### src/rtl/cpu_step_sequencer.sv
// cpu_step_sequencer: T-state sequencer and opcode decoder driving register load/bus strobes.
// Optional SEQ_EARLY_END_EN: return to T0 right after an instruction's last active step.
module cpu_step_sequencer #(
    parameter int NSTEPS = 6,
    parameter int OP_W   = 4
) (
    input  logic            clk,
    input  logic            rst,
    input  logic            run,
    input  logic [OP_W-1:0] ir_op,
    input  logic            cf,
    output logic            pc_out,
    output logic            pc_inc,
    output logic            pc_load,
    output logic            mar_en,
    output logic            ram_out,
    output logic            ir_en,
    output logic            ir_out,
    output logic            a_en,
    output logic            a_out,
    output logic            b_en,
    output logic            alu_out,
    output logic            alu_sub,
    output logic            flags_en,
    output logic            out_en,
    output logic [2:0]      step,
    output logic            halted
);
    logic [2:0] step_nxt;
    logic       halted_nxt, last, act;
    logic       t0, t1, t2, t3, t4;
    logic       is_lda, is_add, is_sub, is_ldi, is_jmp, is_jc, is_out, is_hlt;

    assign t0 = step == 3'd0;
    assign t1 = step == 3'd1;
    assign t2 = step == 3'd2;
    assign t3 = step == 3'd3;
    assign t4 = step == 3'd4;
    assign is_lda = ir_op == OP_W'(4'h1);
    assign is_add = ir_op == OP_W'(4'h2);
    assign is_sub = ir_op == OP_W'(4'h3);
    assign is_ldi = ir_op == OP_W'(4'h4);
    assign is_jmp = ir_op == OP_W'(4'h6);
    assign is_jc  = ir_op == OP_W'(4'h7);
    assign is_out = ir_op == OP_W'(4'hE);
    assign is_hlt = ir_op == OP_W'(4'hF);
    // Controls are held low during reset and after halt, regardless of step.
    assign act = rst && !halted;

`ifdef SEQ_EARLY_END_EN
    assign last = step == 3'(NSTEPS - 1)
               || step == (is_lda ? 3'd3 : (is_add || is_sub) ? 3'd4 : 3'd2);
`else
    assign last = step == 3'(NSTEPS - 1);
`endif

    always_ff @(posedge clk or negedge rst) begin
        if (!rst) begin
            step   <= 3'd0;
            halted <= 1'b0;
        end else begin
            step   <= step_nxt;
            halted <= halted_nxt;
        end
    end

    // The halting edge leaves step parked at T2.
    always_comb begin
        halted_nxt = halted || (run && t2 && is_hlt);
        step_nxt   = (halted_nxt || !run) ? step : last ? 3'd0 : step + 3'd1;
    end

    always_comb begin
        pc_out   = act && t0;
        pc_inc   = act && t1;
        ir_en    = act && t1;
        pc_load  = act && t2 && (is_jmp || (is_jc && cf));
        mar_en   = act && (t0 || (t2 && (is_lda || is_add || is_sub)));
        ram_out  = act && (t1 || (t3 && (is_lda || is_add || is_sub)));
        ir_out   = act && t2 && (is_lda || is_add || is_sub || is_ldi || is_jmp || (is_jc && cf));
        a_en     = act && ((t2 && is_ldi) || (t3 && is_lda) || (t4 && (is_add || is_sub)));
        a_out    = act && t2 && is_out;
        out_en   = act && t2 && is_out;
        b_en     = act && t3 && (is_add || is_sub);
        alu_out  = act && t4 && (is_add || is_sub);
        flags_en = act && t4 && (is_add || is_sub);
        alu_sub  = act && is_sub && (t3 || t4);
    end
endmodule
### config.mk
export PLATFORM = ihp-sg13g2
export DESIGN_NAME = cpu_step_sequencer
export DESIGN_NICKNAME = d
export VERILOG_FILES = /design/src/rtl/cpu_step_sequencer.sv
export SDC_FILE = /design/constraint.sdc
export NUM_CORES = 1
export LEC_CHECK = 0
export ABC_CLOCK_PERIOD_IN_PS = 1100
export BUFFER_PORTS_ARGS = -buffer_cell sg13g2_buf_1
export CAP_MARGIN = 20
export CORE_AREA = 35 35 98 101
export DETAILED_ROUTE_END_ITERATION = 16
export DIE_AREA = 0 0 133 136
export PLACE_DENSITY = 0.37
export REMOVE_ABC_BUFFERS = 1
export SLEW_MARGIN = 25
export SYNTH_ARGS = -nofsm -noshare
export SYNTH_HDL_FRONTEND = slang
export SYNTH_SLANG_ARGS = --single-unit
### constraint.sdc
create_clock -name clk -period 1.1 [get_ports clk]
set_input_delay 0.22 -clock clk [delete_from_list [all_inputs] [get_ports clk]]
set_output_delay 0.22 -clock clk [all_outputs]
set_load 0.005 [all_outputs]
==> impl_metrics.csv, run 1 <==
group,metric,value,unit
placed_design,port_buffers,25,
power_and_ir_drop,total_power,0.332,mW
timing,rsz0062_at_grt,"true",
global_routing,grt_first_pass_wirelength,3.84,mm
layout,final_cells,105,
placed_design,hpwlAfterDp,2.24,mm
worst_setup_path,cp_max_fo,4,
drt,drtPass1Iterations,4,
layout,finalNetCount,115,
clock_network,numCtsBuffers,3,
timing,tightest_slew,155,ps
layout,fillers,283,
global_routing,first_global_vias,581,
logic_synthesis,synth_top_area_share,0.267,
logic_synthesis,synth_cells,61,
global_routing,grt-ovfl-total,0,
timing,drv_fanout,0,
power_and_ir_drop,ir_drop,0.000883,V
floorplan,die_w,133,um
layout,layout-drive-gt1-share,0.362,
logic_synthesis,ys_warn_count,1,
drt,drt_iter0_drc,12,
clock_network,insertion_delay,140,ps
drt,ant_nets,0,
logic_synthesis,ys.flop_type,"dfrbpq_1",
logic_synthesis,synth_cell_type_count,23,
drt,wl,2.68,mm
clock_network,cts_tree,"done",
power_and_ir_drop,cellLeakagePower,165,nW
timing,setup_viol_count_final,0,
clock_network,clock-sinks,4,
drt,routedWlPerCell,25.5,um
drt,via_per_inst,5.03,
logic_synthesis,synth_top_area_cell,"dfrbpq_1",
timing,clock_skew,2.57,ps
logic_synthesis,ys_seq_area_frac,0.267,
power_and_ir_drop,power.density,284,nW/um2
run,drv_cap,0,
floorplan,initial_core_util,0.193,
timing,finalMaxSlewViolations,0,
placed_design,gp_congestion,0.481,
min_path,hp-class,"input pin to flip-flop",
clock_network,ctsHtreeMaxLevel,1,
floorplan,die_h,136,um
clock_network,cts.clk_slew.worst_paths,30,ps
worst_setup_path,cp_data_arrival_time,870,ps
floorplan,design.die.area,18100,um2
worst_setup_path,path_class,"flip-flop to primary output",
logic_synthesis,syn_avg_cell_area,12.0,um2
worst_setup_path,startpoint_type,"flip-flop",
floorplan,rows,16,
floorplan,core-area,3800,um2
global_routing,antenna_found_initial,0,
drt,drt_drc_violations_left,0,
placed_design,dp_cells,97,
worst_setup_path,ff2ff_setup_slack,240,ps
status,status,"completed",
timing,max_freq,915,MHz
logic_synthesis,synth_common_cells,"6 x nand2b_1, 6 x nor4_1, 5 x nor2_1",
layout,stdcell_area,1170,um2
timing,worst_hold_slack,282,ps
floorplan,taps,0,
global_routing,grt_max_degree,9,
layout,antenna_cells,0,
clock_network,root_buffer,"buf_2",
layout,syn2layout_area_growth,59.0,%
timing,finalHoldViolCount,0,
logic_synthesis,synthTopCellsByArea,"dfrbpq_1 27%, nor4_1 8.9%, nand2b_1 7.4%",
timing,period_share,0.993,
clock_network,cts-hold-fix-buffers,0,
floorplan,ios,26,
timing,layout_min_cycle_time,1090,ps
timing,slew_headroom,0.938,
global_routing,track_usage,0.0197,
worst_setup_path,critPathCaptureType,"primary output",
placed_design,postPlaceCellArea,980,um2
clock_network,cts_buffer_depth,2,
worst_setup_path,worstPathRequired,880,ps
drt,vias,528,
logic_synthesis,synth-seq-cells,4,
logic_synthesis,netlist_area,735,um2
-- layout make-up --
class / count / area, um2 / area share
multi-input combinational: 47 / 539 / 0.461
clock buffer: 3 / 27.2 / 0.0233
inverter: 4 / 21.8 / 0.0186
sequential: 4 / 201 / 0.172
timing repair buffer: 47 / 379 / 0.325
-- stage by stage --
step	setup slack, ps	TNS (ps)	util
floorplan	172	0	-
finish	7.49	0	0.307
global placement	-36.9	-77.9	0.258
CTS	-31.9	-127	0.297
detailed placement	-35.2	-74.3	0.258
global route	-74.2	-527	0.307
-- state kept, by name, summed over array words and instances (netlist names) --
| name | cells |
|---|---|
| step | 3 |
| halted | 1 |
-- routing by layer --
layer	part of all wire	track usage	wire (um)
Metal5	0	0	0
Metal4	0.0063	0	17
Metal3	0.53	0.0375	1410
Metal2	0.47	0.0416	1250
-- power breakdown --
group / switching, mW / internal [mW]
logic: 0.0279 / 0.0201
clock network: 0.0371 / 0.0532
registers: 0.000756 / 0.193
total: 0.0657 / 0.266
-- what timing repair did --
action | 4_1_cts | 5_1_grt
hold endpoints to repair | 0 | 0
setup endpoints to repair | 9 | 13
pin swaps | 5 | 3
setup buffers | 5 | 1
resized for setup | 22 | 10
-- cell families after synthesis --
logic type / after synthesis / share of synthesized area
xor+xnor: 1 / 0.0198
buf+inv: 10 / 0.116
flops: 4 / 0.267
simple gates: 38 / 0.479
compound gates: 7 / 0.0938
mux: 1 / 0.0247
-- worst max-delay path, cell delays in order, from the launching register on --
cell and delay (ps):
dfrbpq_2 190, nand2b_2 130, buf_1 80, buf_1 60
buf_2 70, nor4_2 80, buf_2 110
-- placed cells by master, fill, tap and decap left out --
cell / instances
a21o_1: 1
a21oi_1: 1
a22oi_1: 1
and2_1: 2
and3_2: 1
buf_1: 29
buf_2: 20
buf_4: 1
dfrbpq_1: 1
dfrbpq_2: 3
inv_1: 4
mux2_1: 1
nand2_1: 4
nand2b_1: 5
nand2b_2: 1
nand3_1: 4
nand4_1: 2
nor2_1: 3
nor2_2: 3
nor2b_1: 2
nor2b_2: 2
nor3_1: 1
nor3_2: 2
nor4_1: 1
nor4_2: 5
o21ai_1: 4
xor2_1: 1
-- final timing paths --
check                               end  cells after the start     from
worst max-delay path             pc_out                      6   halted
worst min-delay path             halted                      3      run
min in group asynchronous       step[1]                      2      rst
max in group asynchronous       step[0]                      2      rst
worst max register to register  step[0]                      6  step[2]
worst min register to register   halted                      3   halted
Note: power is estimated with default switching activity, not from simulation.
==> run 2: changes to the inputs <==
- SETUP_SLACK_MARGIN: unset -> 0.3
==> run 2 against run 1 <==
Against the previous run:
- register-to-register slack lost 220 ps
- non-clock buffer count grew 12
- global-route usage grew 0.13 points
- utilization grew 3.1 points
- combinational power grew 11%
- setup slack lost 3.9 ps
- die area is the same
- hold slack gained 6.0 ps
- fmax shrank 0.36%
- power grew 1.9%
- largest power group unchanged
==> impl_metrics.csv, run 2 (synthesis gave the netlist of run 1 again) <==
group,metric,value,unit
timing,max_freq,912,MHz
global_routing,track_usage,0.0210,
drt,routedWlPerCell,24.6,um
floorplan,rows,16,
placed_design,port_buffers,25,
worst_setup_path,path_class,"flip-flop to primary output",
worst_setup_path,r2r_cells,10,
layout,antenna_cells,0,
floorplan,taps,0,
global_routing,grt_first_pass_wirelength,4.11,mm
layout,top_regs,"step x3, halted x1",
drt,wl,2.88,mm
floorplan,core-area,3800,um2
drt,vias,565,
clock_network,clock-sinks,4,
clock_network,numCtsBuffers,3,
floorplan,design.die.area,18100,um2
floorplan,die_h,136,um
drt,drt_drc_violations_left,0,
global_routing,antenna_found_initial,0,
layout,largest_reg_flops,3,
worst_setup_path,cp_max_fo,4,
clock_network,cts_buffer_depth,2,
timing,tightest_slew,156,ps
placed_design,gp_congestion,0.481,
worst_setup_path,critPathCaptureType,"primary output",
layout,mostFrequentLayoutCells,"35 x buf_1, 25 x buf_2, 5 x nand2b_1",
drt,wl_metal3,1.45,mm
layout,post-route-util,0.339,
timing,layout_min_cycle_time,1100,ps
timing,clock_skew,3.02,ps
global_routing,grt-ovfl-total,0,
global_routing,first_global_vias,615,
placed_design,dp_cells,97,
placed_design,hpwlAfterDp,2.24,mm
floorplan,die_w,133,um
worst_setup_path,startpoint_type,"flip-flop",
global_routing,grt_max_degree,9,
layout,syn2layout_area_growth,75.3,%
drt,via_per_inst,4.83,
worst_setup_path,worstPathRequired,880,ps
layout,final_cells,117,
drt,drt_iter0_drc,32,
layout,layout-drive-gt1-share,0.410,
min_path,hp-class,"input pin to flip-flop",
power_and_ir_drop,cellLeakagePower,158,nW
timing,slew_headroom,0.938,
floorplan,ios,26,
layout,layout_commonest_cell,"buf_1",
layout,largest_register,"step",
worst_setup_path,cp_data_arrival_time,880,ps
drt,drtPass1Iterations,3,
timing,tns,0,ps
clock_network,cts.clk_slew.worst_paths,30,ps
timing,finalMaxSlewViolations,0,
power_and_ir_drop,power.density,262,nW/um2
layout,finalNetCount,127,
timing,drv_fanout,0,
run,drv_cap,0,
clock_network,ctsHtreeMaxLevel,1,
clock_network,cts-hold-fix-buffers,0,
timing,worst_slack,3.55,ps
clock_network,insertion_delay,140,ps
timing,setup_viol_count_final,0,
drt,wl_metal2,1.43,mm
status,status,"completed",
timing,finalHoldViolCount,0,
placed_design,dp_slack,-35.2,ps
timing,rsz0062_at_grt,"true",
drt,dr_wl_metal4,0,um
clock_network,cts_tree,"done",
timing,period_share,0.997,
drt,ant_nets,0,
power_and_ir_drop,ir_drop,0.000783,V
floorplan,initial_core_util,0.193,
min_path,min_path_cells,3,
clock_network,root_buffer,"buf_2",
run 2: cell count changes in the layout (fill, tap and decap cells not counted), moves of 2 or more:
cell     delta
buf_2       +5
buf_1       +6
nand2_1     -2
nand2_2     +2
run 2: worst max-delay path, stage by stage, from the launching register on:
cell	delay [ps]
dfrbpq_2	190
nand2b_2	130
buf_1	80
buf_1	60
buf_1	70
nor4_1	90
buf_1	110
run 2: timing repair:
action | in CTS | in global routing
setup endpoints to repair | 17 | 20
setup buffers | 15 | 2
pin swaps | 6 | 3
resized for setup | 31 | 12
run 2: power breakdown:
| part | switching, mW | total, mW | internal [mW] |
|---|---|---|---|
| sequential | 0.000762 | 0.194 | 0.193 |
| combinational | 0.0287 | 0.0531 | 0.0244 |
| clock | 0.0374 | 0.0907 | 0.0532 |
run 2: final cells by class:
cell class | instances | area [um2]
Multi-Input combinational cell | 47 | 544
Fill cell | 283 | 2510
Inverter | 4 | 21.8
Sequential cell | 4 | 203
Clock buffer | 3 | 27.2
Timing Repair Buffer | 59 | 492
run 2: per-stage QoR:
stage / hold WS, ps / area (um2) / total power, mW
after detailed placement: 393 / 980 / 0.236
after global placement: 384 / 980 / 0.236
after floorplan: 303 / 671 / 0.210
after global routing: 319 / 1290 / 0.352
final: 288 / 1290 / 0.338
after CTS: 276 / 1240 / 0.336
run 2: final timing paths:
| path | start | endpoint | slack [ps] |
|---|---|---|---|
| worst max-delay path | halted | pc_out | 4 |
| worst min-delay path | run | halted | 290 |
| worst max register to register | step[1] | step[2] | 20 |
| worst min register to register | halted | halted | 400 |
| max in group asynchronous | rst | step[2] | 670 |
| min in group asynchronous | rst | step[1] | 400 |
run 2: routing by layer:
layer	vias up	GRT usage	part of all wire
Metal1	323	-	-
Metal2	242	0.0469	0.50
Metal3	0	0.0379	0.50
Metal4	0	0	0
Metal5	-	0	0
==> run 3: changes to the inputs <==
- CTS_BUF_LIST: unset -> sg13g2_buf_8
==> run 3 against run 2 <==
Against the previous run:
- critical path depth stayed put
- routed wire length is 1.6% lower
- die area stayed put
- utilization is 1.6 points higher
- critical path type unchanged
- largest cell class unchanged
==> impl_metrics.csv, run 3 (synthesis gave the netlist of run 1 again) <==
group,metric,value,unit
status,status,"completed",
drt,wl_metal2,1.40,mm
drt,routedWlPerCell,24.4,um
global_routing,antenna_found_initial,0,
timing,rsz0062_at_grt,"true",
timing,tightest_slew,154,ps
layout,post-route-util,0.354,
timing,worst_slack,29.5,ps
timing,worst_hold_slack,312,ps
timing,tns,0,ps
layout,stdcell_area,1350,um2
floorplan,die_h,136,um
worst_setup_path,cp_max_fo,4,
clock_network,cts_tree,"done",
clock_network,root_buffer,"buf_8",
power_and_ir_drop,switchingPower,0.0811,mW
floorplan,initial_core_util,0.193,
min_path,holdPathEnd,"halted",
timing,slew_headroom,0.939,
layout,antenna_cells,0,
clock_network,cts-hold-fix-buffers,0,
global_routing,grt_max_degree,9,
timing,layout_min_cycle_time,1070,ps
drt,drtPass1Iterations,3,
worst_setup_path,critPathCaptureType,"primary output",
placed_design,dp_cells,97,
power_and_ir_drop,internal_power,0.419,mW
power_and_ir_drop,cellLeakagePower,158,nW
placed_design,hpwlAfterDp,2.24,mm
global_routing,grt_first_pass_wirelength,4.18,mm
timing,setup_viol_count_final,0,
layout,layout-drive-gt1-share,0.440,
global_routing,track_usage,0.0214,
worst_setup_path,ff2ff_setup_slack,50,ps
timing,max_freq,934,MHz
worst_setup_path,r2r_cells,11,
worst_setup_path,startpoint_type,"flip-flop",
clock_network,insertion_delay,120,ps
drt,dr.max_layer_used,"Metal3",
drt,wl_metal3,1.43,mm
placed_design,gp_congestion,0.481,
worst_setup_path,cp_data_arrival_time,850,ps
clock_network,ctsHtreeMaxLevel,1,
placed_design,postPlaceCellArea,980,um2
drt,via_per_inst,4.71,
timing,clock_skew,0.691,ps
worst_setup_path,critPathLaunch,"halted",
clock_network,cts_buffer_depth,2,
timing,finalHoldViolCount,0,
run,drv_cap,0,
power_and_ir_drop,power.density,371,nW/um2
clock_network,numCtsBuffers,3,
worst_setup_path,path_class,"flip-flop to primary output",
layout,syn2layout_area_growth,83.5,%
drt,drt_drc_violations_left,0,
layout,largest_register,"step",
layout,finalNetCount,126,
layout,layout_commonest_cell,"buf_1",
min_path,min_from,"run",
floorplan,taps,0,
drt,dr_wl_metal4,0,um
timing,drv_fanout,0,
floorplan,core-area,3800,um2
min_path,min_path_cells,3,
power_and_ir_drop,total_power,0.500,mW
floorplan,design.die.area,18100,um2
power_and_ir_drop,p_sw_frac,0.162,
min_path,hp-class,"input pin to flip-flop",
timing,finalMaxSlewViolations,0,
layout,top_regs,"step x3, halted x1",
power_and_ir_drop,seq_power_share,0.388,
drt,ant_nets,0,
floorplan,ios,26,
clock_network,cts.clk_slew.worst_paths,20,ps
layout,mostFrequentLayoutCells,"32 x buf_1, 23 x buf_2, 5 x nor2_2, 5 x nand2b_1, 5 x buf_8",
drt,drt_iter0_drc,22,
placed_design,dp_slack,-35.2,ps
clock_network,clock-sinks,4,
worst_setup_path,worstPathRequired,880,ps
layout,final_cells,116,
layout,largest_reg_flops,3,
power_and_ir_drop,p_clk_frac,0.502,
global_routing,grt-ovfl-total,0,
drt,vias,546,
floorplan,rows,16,
global_routing,first_global_vias,617,
floorplan,die_w,133,um
worst_setup_path,r2r_start,"step[2]",
placed_design,port_buffers,25,
power_and_ir_drop,comb_power_share,0.111,
layout,fillers,275,
timing,period_share,0.973,
power_and_ir_drop,ir_drop,0.00129,V
drt,wl,2.83,mm
worst_setup_path,r2r_end,"step[2]",
-- run 3: worst max-delay path: stages (launching register included) --
cell and delay [ps]:
dfrbpq_2 190, nand2b_2 130, buf_1 80, buf_1 60, buf_1 70, nor4_1 90, buf_1 110
-- run 3: layer usage --
metal   track usage  vias up
Metal2       0.0484      224
Metal1            -      322
Metal5            0        -
Metal4            0        0
Metal3       0.0383        0
-- run 3: worst max path at each step --
stage / to / cells past startpoint
4_1_cts: a_en / 6
5_1_grt: a_out / 6
6_report: pc_out / 6
3_3_place_gp: a_en / 6
3_5_place_dp: a_en / 6
2_1_floorplan: a_en / 4
-- run 3: power by group through the flow --
stage / combinational, mW / clock (mW) / sequential (mW)
floorplan: 0.0138 / 0 / 0.196
global route: 0.0610 / 0.264 / 0.194
detailed placement: 0.0419 / 0 / 0.194
global placement: 0.0421 / 0 / 0.194
CTS: 0.0531 / 0.255 / 0.194
finish: 0.0553 / 0.251 / 0.194
-- run 3: area by class of cell --
class	count	area (um2)	area share
Clock buffer	3	70.8	0.0525
Inverter	4	21.8	0.0162
Multi-Input combinational cell	47	552	0.409
Timing Repair Buffer	58	503	0.373
Sequential cell	4	201	0.149
-- run 3: what timing repair did --
item | CTS | global route
pin swaps | 8 | 3
endpoints found under the setup margin | 16 | 20
endpoints found under the hold margin | 0 | 0
resized for setup | 40 | 7
setup buffers | 15 | 1
